$ cat src/rtl/ipsxe_floating_point_result_axis_rx_v1_0_if.sv
// AXI4-Stream result channel carrying a float result plus {overflow, underflow} in tuser.
interface ipsxe_floating_point_result_axis_rx_v1_0_if #(
    parameter int unsigned DATA_WIDTH = 32
);
    logic [DATA_WIDTH-1:0] tdata;
    logic [1:0]            tuser;
    logic                  tvalid;
    logic                  tready;

    modport master (
        output tdata,
        output tuser,
        output tvalid,
        input  tready
    );

    modport slave (
        input  tdata,
        input  tuser,
        input  tvalid,
        output tready
    );
endinterface

$ cat src/rtl/ipsxe_floating_point_result_axis_rx_v1_0.sv
// Result buffer between a ready-less float core and an AXI4-Stream consumer.
// Backpressure is applied by withholding the core clock enable when the buffer is full.
module ipsxe_floating_point_result_axis_rx_v1_0 #(
    parameter int unsigned DATA_WIDTH = 32,
    parameter int unsigned DEPTH      = 8
) (
    input  logic                        i_clk,
    input  logic                        i_rst,
    input  logic                        i_aclken,
    output logic                        o_core_aclken,
    input  logic [DATA_WIDTH-1:0]       i_result_float,
    input  logic                        i_result_valid,
    input  logic                        i_overflow,
    input  logic                        i_underflow,
    ipsxe_floating_point_result_axis_rx_v1_0_if.master m_axis,
    output logic [$clog2(DEPTH):0]      o_level,
    output logic                        o_ovf_seen,
    output logic                        o_unf_seen,
    input  logic                        i_clr_flags
);

    localparam int unsigned AW = $clog2(DEPTH);
    localparam int unsigned LW = AW + 1;
    localparam int unsigned EW = DATA_WIDTH + 2;

    logic [EW-1:0] mem [DEPTH];

    logic [AW-1:0] wr_ptr;
    logic [AW-1:0] wr_ptr_nxt;
    logic [AW-1:0] rd_ptr;
    logic [AW-1:0] rd_ptr_nxt;
    logic [LW-1:0] level;
    logic [LW-1:0] level_nxt;
    logic          ovf_seen;
    logic          ovf_nxt;
    logic          unf_seen;
    logic          unf_nxt;

    logic          not_empty_c;
    logic          not_full_c;
    logic          pop_c;
    logic          push_c;
    logic          core_en_c;
    logic [EW-1:0] head_c;

    // Handshake decode; reset forces the enable to follow i_aclken as if empty.
    always_comb begin
        not_empty_c = (level != LW'(0));
        not_full_c  = (level < LW'(DEPTH));
        pop_c       = not_empty_c && m_axis.tready;
        core_en_c   = i_aclken && (i_rst || not_full_c || pop_c);
        push_c      = i_result_valid && core_en_c;
        head_c      = mem[rd_ptr];
    end

    // Next-state for pointers, occupancy and sticky flags.
    always_comb begin
        wr_ptr_nxt = wr_ptr;
        rd_ptr_nxt = rd_ptr;
        level_nxt  = level;
        ovf_nxt    = ovf_seen;
        unf_nxt    = unf_seen;

        if (push_c) begin
            wr_ptr_nxt = wr_ptr + AW'(1);
        end
        if (pop_c) begin
            rd_ptr_nxt = rd_ptr + AW'(1);
        end

        if (push_c && !pop_c) begin
            level_nxt = level + LW'(1);
        end else if (pop_c && !push_c) begin
            level_nxt = level - LW'(1);
        end

        // Clear first so a same-cycle set takes priority.
        if (i_clr_flags) begin
            ovf_nxt = 1'b0;
            unf_nxt = 1'b0;
        end
        if (push_c && i_overflow) begin
            ovf_nxt = 1'b1;
        end
        if (push_c && i_underflow) begin
            unf_nxt = 1'b1;
        end
    end

    always_ff @(posedge i_clk) begin
        if (i_rst) begin
            wr_ptr   <= '0;
            rd_ptr   <= '0;
            level    <= '0;
            ovf_seen <= 1'b0;
            unf_seen <= 1'b0;
        end else begin
            wr_ptr   <= wr_ptr_nxt;
            rd_ptr   <= rd_ptr_nxt;
            level    <= level_nxt;
            ovf_seen <= ovf_nxt;
            unf_seen <= unf_nxt;
        end
    end

    // Storage is left uninitialised; only occupancy decides what is visible.
    always_ff @(posedge i_clk) begin
        if (push_c && !i_rst) begin
            mem[wr_ptr] <= {i_overflow, i_underflow, i_result_float};
        end
    end

    assign o_core_aclken = core_en_c;
    assign o_level       = level;
    assign o_ovf_seen    = ovf_seen;
    assign o_unf_seen    = unf_seen;
    assign m_axis.tvalid = not_empty_c;
    assign m_axis.tdata  = head_c[DATA_WIDTH-1:0];
    assign m_axis.tuser  = head_c[EW-1:EW-2];

endmodule

$ cat src/flat_wrapper.sv
// flat-port wrapper written by rule: the top's interface ports become plain ports
module ipsxe_floating_point_result_axis_rx_v1_0_flat 
#(
    parameter int unsigned DATA_WIDTH = 32,
    parameter int unsigned DEPTH      = 8
)
  (i_clk, i_rst, i_aclken, o_core_aclken, i_result_float, i_result_valid, i_overflow, i_underflow, o_level, o_ovf_seen, o_unf_seen, i_clr_flags, m_axis_tdata, m_axis_tuser, m_axis_tvalid, m_axis_tready);
  ipsxe_floating_point_result_axis_rx_v1_0_if #(.DATA_WIDTH(DATA_WIDTH)) m_axis_i ();
  input  logic i_clk;
  input  logic i_rst;
  input  logic i_aclken;
  output logic o_core_aclken;
  input  logic [DATA_WIDTH-1:0] i_result_float;
  input  logic i_result_valid;
  input  logic i_overflow;
  input  logic i_underflow;
  output logic [$clog2(DEPTH):0] o_level;
  output logic o_ovf_seen;
  output logic o_unf_seen;
  input  logic i_clr_flags;
  output wire logic [$bits(m_axis_i.tdata)-1:0] m_axis_tdata;
  output wire logic [$bits(m_axis_i.tuser)-1:0] m_axis_tuser;
  output wire logic [$bits(m_axis_i.tvalid)-1:0] m_axis_tvalid;
  input wire logic [$bits(m_axis_i.tready)-1:0] m_axis_tready;
  assign m_axis_tdata = m_axis_i.tdata;
  assign m_axis_tuser = m_axis_i.tuser;
  assign m_axis_tvalid = m_axis_i.tvalid;
  assign m_axis_i.tready = m_axis_tready;
  ipsxe_floating_point_result_axis_rx_v1_0 #(.DATA_WIDTH(DATA_WIDTH), .DEPTH(DEPTH)) u_core (.i_clk(i_clk), .i_rst(i_rst), .i_aclken(i_aclken), .o_core_aclken(o_core_aclken), .i_result_float(i_result_float), .i_result_valid(i_result_valid), .i_overflow(i_overflow), .i_underflow(i_underflow), .m_axis(m_axis_i), .o_level(o_level), .o_ovf_seen(o_ovf_seen), .o_unf_seen(o_unf_seen), .i_clr_flags(i_clr_flags));
endmodule
$ cat config.mk
export PLATFORM = ihp-sg13g2
export DESIGN_NAME = ipsxe_floating_point_result_axis_rx_v1_0_flat
export DESIGN_NICKNAME = d
export VERILOG_FILES = /design/src/rtl/ipsxe_floating_point_result_axis_rx_v1_0_if.sv /design/src/rtl/ipsxe_floating_point_result_axis_rx_v1_0.sv /design/src/flat_wrapper.sv
export SDC_FILE = /design/constraint.sdc
export NUM_CORES = 1
export LEC_CHECK = 0
export BUFFER_PORTS_ARGS = -buffer_cell sg13g2_buf_2
export CORE_ASPECT_RATIO = 1.75
export CORE_MARGIN = 20
export CORE_UTILIZATION = 60
export DETAILED_ROUTE_END_ITERATION = 6
export PLACE_DENSITY = 0.82
export REMOVE_ABC_BUFFERS = 1
export SETUP_SLACK_MARGIN = 0.5
export SYNTH_ARGS = -nofsm -noshare
export SYNTH_HDL_FRONTEND = slang
export SYNTH_SLANG_ARGS = --single-unit
$ cat constraint.sdc
create_clock -name i_clk -period 1.4 [get_ports i_clk]
set_clock_uncertainty 0.05 [all_clocks]
set_input_delay 0 -clock i_clk [delete_from_list [all_inputs] [get_ports i_clk]]
set_output_delay 0 -clock i_clk [all_outputs]
set_load 0.005 [all_outputs]
==> impl_metrics.yaml, run 1 <==
power_and_ir_drop:
  intPower_mw: 18.1
  p_comb_share_pct: 11.5
  p_leak_nw: 784
  switchingPower_mw: 4.04
  power_frac_seq_pct: 56.0
  clkPwrFrac_pct: 32.5
  p_total_mw: 22.1
  switching_share_pct: 18.2
  vdd_drop_max_mv: 6.02
  power_density_nw_per_um2: 674
floorplanning:
  dieHeight_um: 305
  initial_core_util_pct: 61.1
  rows: 69
  die_w_um: 192
  core_um2: 39400
  die-area_um2: 58400
  ios: 82
  nWellTaps: 0
worst_setup_path:
  endpoint: "u_core.mem[0][0]"
  reg2reg_to: "u_core.mem[0][0]"
  rrSetupSlack_ns: -0.01
  cp-start-kind: "register"
  crit_type: "reg2reg"
  crit_slowest_cell: "mux2_1"
  critPathArrivalTime_ns: 1.53
  cp.required_ns: 1.52
  crit_fanout: 8
  critPathTopFamily: "buffers and inverters"
  crit_start: "u_core.o_level[3]"
  worst_r2r_startpoint: "u_core.o_level[3]"
  crit_chain: "nor2b_2, nor4_2, buf_2, buf_8, nand2_2, buf_1, buf_8, buf_8, mux2_1"
  cp_num_cells: 9
  crit_buf_inv: 5
  crit_path_end_kind: "register"
  crit_top_cell: "buf_8"
  critPathMaxStageDelay_ns: 0.19
  r2r_cells: 9
detailed_routing:
  first_pass_iters: 4
  ant_nets: 0
  vias: 8929
  viasPerCell: 6.62
  post-route-drc-count: 0
  wl_per_cell_um: 42.3
  drtIter0Drc: 629
  routed_wl_mm: 57.1
timing:
  min_period_ns: 1.41
  finalWorstSetupSlack_ns: -0.0127
  fin_crit_sh_pct: 101
  drv_fanout: 0
  slew_headroom_pct: 90.5
  setup_tns_ns: -0.0127
  hold_violations: 0
  drv_slew: 0
  max_freq_mhz: 708
  finalSetupViolations: 1
  rsz0062_at_grt: "true"
  worstMarginPinSlew_ns: 0.238
finish:
  fin_nets: 1386
  syn2layout_area_growth_pct: 36.3
  num_antenna_cells: 0
  drive_gt1_share_pct: 20.8
  final_cell_area_um2: 32900
clocking:
  cts-buffers-inserted: 45
  cts_tree: "built"
  clk_pin_slew_ns: 0.03
  root_buffer: "buf_8"
  clockBufferDepth: 3
  h-tree-depth: 3
  clk_latency_ns: 0.31
  clkSinkCount: 287
synthesis:
  synth_largest_area_cell: "dfrbpq_1"
  synth_top_cell_area_share_pct: 58.3
  synthTopCellsByArea: "dfrbpq_1, mux2_1, mux4_1"
  ys.warnings.count: 1
  synth_seq_area_share_pct: 58.3
  synth_area_um2: 24100
  netlist_instances: 823
  ys_seq_elements: 287
  syn-mean-instance-area_um2: 29.3
  synth.distinct_cells: 29
placement:
  portBuffers: 81
  gp_congestion: 0.504
  dp_hpwl_mm: 28.5
  placedInstanceArea_um2: 26600
global_route:
  grt_pass1_vias: 9010
  grt_pass1_wl_mm: 73.1
  grt_max_degree: 9
  grt_overflow_total: 0
  grt_usage_pct: 11.1
  antenna_found_initial: 1
run_status:
  failed_checks: "negative setup slack"
  status: "complete, but fails checks"
min_path:
  hold_class: "in2reg"
job:
  maxCapViolations: 0
[worst reg2reg max path: stages (launching register included)]
cell and delay [ns]:
dfrbpq_2 0.18, nor2b_2 0.10, nor4_2 0.14, buf_2 0.15, buf_8 0.09, nand2_2 0.08
buf_1 0.11, buf_8 0.08, buf_8 0.09, mux2_1 0.20
[final cells by class]
cell class / instances / area, µm²
Tie cell: 287 / 2080
Fill cell: 1057 / 6580
Multi-Input combinational cell: 439 / 8880
Clock buffer: 49 / 2030
Timing Repair Buffer: 281 / 5760
Clock inverter: 1 / 5.44
Inverter: 5 / 29.0
Sequential cell: 287 / 14100
[power groups by stage]
stage	clock (mW)	sequential, mW	combinational (mW)
global placement	0	12.4	2.10
detailed placement	0	12.4	2.14
global route	7.45	12.5	2.70
floorplan	0	12.4	1.44
finish	7.20	12.4	2.54
CTS	7.03	12.3	2.33
[routing by layer]
metal / global-route usage [%] / part of all wire [%] / routed length [µm]
Metal4: 0.121 / 5.2 / 2970
Metal2: 31.9 / 60 / 34000
Metal3: 14.4 / 35 / 20100
Metal5: 0 / 0 / 0
[stage by stage]
| stage | hold WS (ns) | std cells | util (%) | setup slack (ns) |
|---|---|---|---|---|
| 6_report | 0.0481 | 1349 | 83.3 | -0.0127 |
| 5_1_grt | 0.0501 | 1349 | 83.3 | -0.0621 |
| 4_1_cts | 0.0305 | 1324 | 81.4 | 0.102 |
| 3_5_place_dp | 0.148 | 1186 | 67.5 | 0.0439 |
| 3_3_place_gp | 0.143 | 1186 | 67.5 | 0.0994 |
| 2_1_floorplan | 0.00272 | 1018 | - | -1.36 |
[cell usage in the layout (no fill, tap or decap), drive strengths merged]
cell           n
a21oi          5
a22oi          3
and2           2
and3           2
and4           1
buf          287
dfrbpq       287
dlygate4sd3   43
inv            6
mux2         311
mux4          68
nand2          9
nand2b         3
nand3          2
nand3b         1
nand4          1
nor2          11
nor2b          7
nor4           2
o21ai          6
or4            1
tiehi        287
xnor2          2
xor2           2
[worst min-delay path by stage]
stage / depth (start not counted) / to / slack [ns] / startpoint
4_1_cts: 4 / u_core.o_level[1] / 0.03 / m_axis_tready
2_1_floorplan: 1 / u_core.o_level[3] / 0.003 / i_rst
3_3_place_gp: 3 / u_core.o_unf_seen / 0.14 / i_underflow
5_1_grt: 4 / u_core.o_level[1] / 0.05 / m_axis_tready
3_5_place_dp: 3 / u_core.o_unf_seen / 0.15 / i_underflow
6_report: 4 / u_core.o_level[1] / 0.05 / i_rst
[registers in the layout, summed over array words and instances (netlist names), named ones only]
name,count
u_core.mem,272
u_core.o_level,4
u_core.o_ovf_seen,1
u_core.o_unf_seen,1
u_core.rd_ptr,3
u_core.wr_ptr,3
[kinds of logic after synthesis]
logic type / count (synthesis) / share of synthesized area, %
xor+xnor: 4 / 0.241
simple gates: 42 / 1.66
other cells: 1 / 0.0301
flops: 287 / 58.3
buf+inv: 96 / 5.02
compound gates: 14 / 0.549
mux: 379 / 34.2
[Yosys cell counts (all sizes together)]
library cell,count
a21oi,5
a22oi,3
and2,2
and3,2
and4,1
buf,91
dfrbpq,287
inv,5
mux2,311
mux4,68
nand2,9
nand2b,3
nand3,2
nand3b,1
nand4,1
nor2,11
nor2b,7
nor4,2
o21ai,6
or4,1
tiehi,1
xnor2,2
xor2,2
[repair_timing]
action,CTS,global route
hold buffers,43,0
setup buffers,45,25
pin swaps,10,8
hold endpoints to repair,265,0
setup endpoints to repair,320,323
resized for setup,225,52
Note: power is estimated with default switching activity, not from simulation.
==> inputs of run 2 (changes only) <==
--- a/config.mk
+++ b/config.mk
@@ -6,7 +6,7 @@
 export NUM_CORES = 1
 export LEC_CHECK = 0
 export BUFFER_PORTS_ARGS = -buffer_cell sg13g2_buf_2
-export CORE_ASPECT_RATIO = 1.75
+export CORE_ASPECT_RATIO = 1.4
 export CORE_MARGIN = 20
 export CORE_UTILIZATION = 60
 export DETAILED_ROUTE_END_ITERATION = 6
==> run 2 against run 1 <==
Against the previous run: the run now ends clean; hold slack better by 0.0092 ns; global-route usage is 0.56 points lower; sequential power is essentially flat; maximum frequency up 5.1%; power is 0.47% lower; clock power is 0.8% lower; worst setup slack better by 0.069 ns.
==> impl_metrics.yaml, run 2 (synthesized netlist as in run 1, its figures left out) <==
run_status:
  status: "finished clean"
timing:
  fin_crit_sh_pct: 96.0
  drv_slew: 0
  worstMarginPinSlew_ns: 0.225
  rsz0062_at_grt: "true"
  timing.hold.ws_ns: 0.0572
  finalWorstSetupSlack_ns: 0.0558
  slew_headroom_pct: 91.0
  min_period_ns: 1.34
  finalSetupViolations: 0
  max_freq_mhz: 744
  drv_fanout: 0
  setup_tns_ns: 0
  hold_violations: 0
finish:
  syn2layout_area_growth_pct: 34.4
  num_antenna_cells: 0
  layout.cells.non_filler: 1332
  drive_gt1_share_pct: 21.2
  fin_nets: 1369
  utilization_pct: 81.8
  largest_register_ffs: 272
  final_cell_mix: "mux2_1, tiehi, dfrbpq_1"
  regMostFlops: "u_core.mem"
  final_common_cell: "mux2_1"
placement:
  dp.cells: 1187
  dp_hpwl_mm: 27.7
  pre_cts_ws_ns: 0.0939
  portBuffers: 81
  gp_congestion: 0.504
power_and_ir_drop:
  switchingPower_mw: 3.85
  intPower_mw: 18.2
  power_density_nw_per_um2: 681
  clkPwrFrac_pct: 32.4
  p_comb_share_pct: 11.4
  p_leak_nw: 812
  vdd_drop_max_mv: 10.0
  power_frac_seq_pct: 56.2
  switching_share_pct: 17.5
worst_setup_path:
  r2r_cells: 7
  crit_chain: "buf_16, buf_16, mux4_1, mux2_1, buf_2"
  crit_fanout: 6
  endpoint: "m_axis_tuser[0]"
  critPathArrivalTime_ns: 1.29
  reg2reg_to: "u_core.mem[6][18]"
  cp.required_ns: 1.35
  worst_r2r_startpoint: "u_core.o_level[3]"
  crit_slowest_cell: "dfrbpq_2"
  crit_path_end_kind: "output port"
  crit_top_cell: "buf_16"
  rrSetupSlack_ns: 0.11
  critPathMaxStageDelay_ns: 0.26
  crit_type: "reg2out"
  cp-start-kind: "register"
clocking:
  cts-buffers-inserted: 45
  clk_pin_slew_ns: 0.03
  clockBufferDepth: 3
  cts_tree: "built"
  clk_latency_ns: 0.32
  root_buffer: "buf_8"
  h-tree-depth: 3
  clkSinkCount: 287
floorplanning:
  initial_core_util_pct: 60.9
  ios: 82
  core_um2: 39600
  die-area_um2: 58000
  die_w_um: 209
  nWellTaps: 0
  dieHeight_um: 277
  rows: 62
detailed_routing:
  post-route-drc-count: 0
  drtIter0Drc: 533
  wl_per_cell_um: 38.4
  routed_wl_mm: 51.1
  viasPerCell: 6.41
  first_pass_iters: 5
  ant_nets: 0
  vias: 8544
global_route:
  antenna_found_initial: 0
  grt_usage_pct: 10.5
  grt_pass1_wl_mm: 69.3
  grt_max_degree: 9
  grt_overflow_total: 0
  grt_pass1_vias: 8790
min_path:
  hold_class: "in2reg"
job:
  maxCapViolations: 0
[run 2: changes by cell type in the layout (fill, tap and decap cells not counted), sizes merged]
cell,previous run,this run
buf,287,274
dlygate4sd3,43,39
[run 2: worst min path at each step]
stage / startpoint / to / slack [ns] / cells after the start
floorplan: i_rst / u_core.o_level[3] / 0.003 / 1
global placement: i_underflow / u_core.o_unf_seen / 0.14 / 3
detailed placement: i_underflow / u_core.o_unf_seen / 0.16 / 3
CTS: m_axis_tready / u_core.o_level[1] / 0.03 / 4
global route: m_axis_tready / u_core.o_level[1] / 0.03 / 4
finish: m_axis_tready / u_core.o_level[1] / 0.06 / 4
[run 2: final cells by class]
class / count / area (µm²)
clock buffer: 49 / 2030
clock inverter: 1 / 5.44
fill: 1091 / 7210
inverter: 5 / 29.0
multi-input combinational: 439 / 8880
sequential: 287 / 14100
tie: 287 / 2080
timing repair buffer: 264 / 5290
[run 2: critical path: cells and delay by family (launching register included)]
family / cells / cell delay [ns]
multiplexers: 2 / 0.40
buffers and inverters: 3 / 0.31
flip-flops: 1 / 0.26
[run 2: through the flow]
stage | instance area [µm²] | power (mW)
3_3_place_gp | 26800 | 14.5
2_1_floorplan | 25000 | 13.8
3_5_place_dp | 26800 | 14.5
6_report | 32400 | 22.0
5_1_grt | 32400 | 22.5
4_1_cts | 31800 | 21.7
[run 2: power groups by stage]
stage          Clock, mW  Sequential (mW)  Combinational, mW
2_1_floorplan          0             12.4               1.44
3_3_place_gp           0             12.4               2.07
3_5_place_dp           0             12.4               2.11
4_1_cts             7.01             12.3               2.34
5_1_grt             7.41             12.4               2.69
6_report            7.14             12.4               2.52
[run 2: metal layers]
layer / global-route usage (%) / routed length (µm)
Metal5: 0 / 25
Metal4: 0.146 / 1900
Metal3: 14.3 / 19200
Metal2: 29.6 / 30000
[run 2: repair_timing]
item / in CTS / in global routing
endpoints found under the hold margin: 266 / 0
setup endpoints to repair: 322 / 323
setup buffers: 40 / 16
pin swaps: 8 / 7
resized for setup: 182 / 45
hold buffers: 39 / 0
==> inputs of run 3 (changes only) <==
--- a/config.mk
+++ b/config.mk
@@ -8,10 +8,8 @@
 export BUFFER_PORTS_ARGS = -buffer_cell sg13g2_buf_2
 export CORE_ASPECT_RATIO = 1.4
 export CORE_MARGIN = 20
-export CORE_UTILIZATION = 60
+export CORE_UTILIZATION = 45
 export DETAILED_ROUTE_END_ITERATION = 6
-export PLACE_DENSITY = 0.82
-export REMOVE_ABC_BUFFERS = 1
 export SETUP_SLACK_MARGIN = 0.5
 export SYNTH_ARGS = -nofsm -noshare
 export SYNTH_HDL_FRONTEND = slang
==> run 3 against run 2 <==
Against the previous run: cell count rose by 1.1%; combinational power fell by 8.7%; core utilization fell by 20 points; critical endpoint is now m_axis_tdata[8]; highest routed layer is now Metal4.
==> impl_metrics.yaml, run 3 (synthesized netlist as in run 1, its figures left out) <==
timing:
  slew_headroom_pct: 91.5
  max_freq_mhz: 775
  min_period_ns: 1.29
  worstMarginPinSlew_ns: 0.213
  setup_tns_ns: 0
  drv_slew: 0
  hold_violations: 0
  finalWorstSetupSlack_ns: 0.110
  finalSetupViolations: 0
  fin_crit_sh_pct: 92.1
  rsz0062_at_grt: "true"
  drv_fanout: 0
detailed_routing:
  drt-metal2-wl_mm: 23.0
  wl_per_cell_um: 30.0
  metal4_length_um: 167
  viasPerCell: 5.58
  ant_nets: 0
  drtIter0Drc: 193
  wl_metal3_mm: 17.2
  routed_wl_mm: 40.3
  post-route-drc-count: 0
  first_pass_iters: 4
  vias: 7515
global_route:
  grt_pass1_wl_mm: 61.6
  grt_overflow_total: 0
  top_usage_layer: "Metal2"
  use_metal2_pct: 18.1
  groute.layer.metal3.usage_pct: 11.3
  grt_pass1_vias: 8518
  grt_usage_pct: 7.18
  antenna_found_initial: 0
  grt_util_metal4_pct: 0
  grt_max_degree: 9
floorplanning:
  die-area_um2: 73900
  ios: 82
  core_um2: 52400
  die_w_um: 236
  nWellTaps: 0
  dieHeight_um: 314
  initial_core_util_pct: 46.0
  rows: 71
finish:
  layout.cells.non_filler: 1346
  final_common_cell: "mux2_1"
  fill_cells: 2323
  regMostFlops: "u_core.mem"
  num_antenna_cells: 0
  drive_gt1_share_pct: 20.5
  final_cell_mix: "mux2_1, tiehi, dfrbpq_1"
  fin_nets: 1383
  final_cell_area_um2: 32400
  syn2layout_area_growth_pct: 34.2
  largest_register_ffs: 272
worst_setup_path:
  cp_num_cells: 7
  cp.required_ns: 1.35
  worst_r2r_startpoint: "u_core.o_level[3]"
  crit_slowest_cell: "mux4_1"
  rrSetupSlack_ns: 0.11
  critPathMaxStageDelay_ns: 0.21
  crit_type: "reg2out"
  cp-start-kind: "register"
  critPathArrivalTime_ns: 1.24
  reg2reg_to: "u_core.mem[1][3]"
  crit_path_end_kind: "output port"
  crit_chain: "buf_8, buf_16, buf_16, buf_16, mux4_1, mux2_1, buf_2"
  crit_buf_inv: 5
  crit_top_cell: "buf_16"
  crit_fanout: 8
  r2r_cells: 9
  critPathTopFamily: "buffers and inverters"
clocking:
  clkSinkCount: 287
  clk_latency_ns: 0.31
  root_buffer: "buf_8"
  cts-buffers-inserted: 45
  h-tree-depth: 3
  clockBufferDepth: 3
  cts_tree: "built"
  clk_pin_slew_ns: 0.03
power_and_ir_drop:
  power_density_nw_per_um2: 667
  vdd_drop_max_mv: 18.1
  p_leak_nw: 1570
placement:
  pre_cts_ws_ns: 0.0698
  dp.cells: 1188
  placedInstanceArea_um2: 26700
  dp_hpwl_mm: 28.2
  gp_congestion: 0.506
  portBuffers: 81
min_path:
  hp-start: "m_axis_tready"
  hold_class: "in2reg"
  hold_path_end: "u_core.o_level[1]"
  hold_depth: 4
run_status:
  status: "finished clean"
job:
  maxCapViolations: 0
## run 3: cell types whose count changed in the layout (fill, tap and decap cells not counted), moves of 3 or more
cell / delta
buf_8: +10
buf_2: -8
buf_4: +5
dfrbpq_2: -3
dfrbpq_1: +3
buf_16: -8
buf_1: +15
## run 3: worst max-delay path by stage
stage	start	endpoint	slack, ns
after detailed placement	u_core.o_level[3]	u_core.mem[4][12]	0.07
after floorplan	u_core.o_level[3]	u_core.mem[7][32]	0.28
final	register	m_axis_tdata[8]	0.11
after global placement	u_core.wr_ptr[0]	u_core.mem[7][26]	0.10
after global routing	register	m_axis_tdata[24]	0.01
after CTS	register	m_axis_tdata[1]	0.02
## run 3: layer usage
metal / share of wire, % / vias to the layer above
Metal5: 0 / -
Metal4: 0.41 / 0
Metal3: 43 / 38
Metal2: 57 / 3399
Metal1: - / 4078
## run 3: where the power goes
part	internal [mW]	switching (mW)	total (mW)
Combinational	1.44	0.866	2.30
Sequential	12.1	0.254	12.3
Clock	4.61	2.37	6.98
## run 3: timing repair
action | 4_1_cts | 5_1_grt
gates resized for setup | 196 | 42
hold endpoints to repair | 272 | 0
pin swaps | 8 | 6
hold buffers | 39 | 0
setup buffers | 52 | 17
endpoints found under the setup margin | 322 | 320
## run 3: per-stage QoR
stage                     hold WS, ns  total power, mW  utilization [%]
after floorplan               0.00701             13.8                -
after global placement          0.142             14.5             51.0
after detailed placement        0.154             14.5             51.0
after CTS                      0.0119             21.7             60.6
after global routing           0.0185             22.2             61.7
final                          0.0434             21.6             61.7
## run 3: final cells by class
| class | instances | area, µm² | share of cell area (%) |
|---|---|---|---|
| Tie cell | 287 | 2080 | 6.44 |
| Timing Repair Buffer | 278 | 5270 | 16.3 |
| Clock inverter | 1 | 5.44 | 0.0168 |
| Sequential cell | 287 | 14100 | 43.5 |
| Inverter | 5 | 32.7 | 0.101 |
| Multi-Input combinational cell | 439 | 8860 | 27.4 |
| Clock buffer | 49 | 2030 | 6.26 |
## run 3: worst min-delay path, cell delays in order
cell     delay (ns)
buf_2          0.09
nor2b_1        0.06
a22oi_1        0.08
mux2_1         0.11
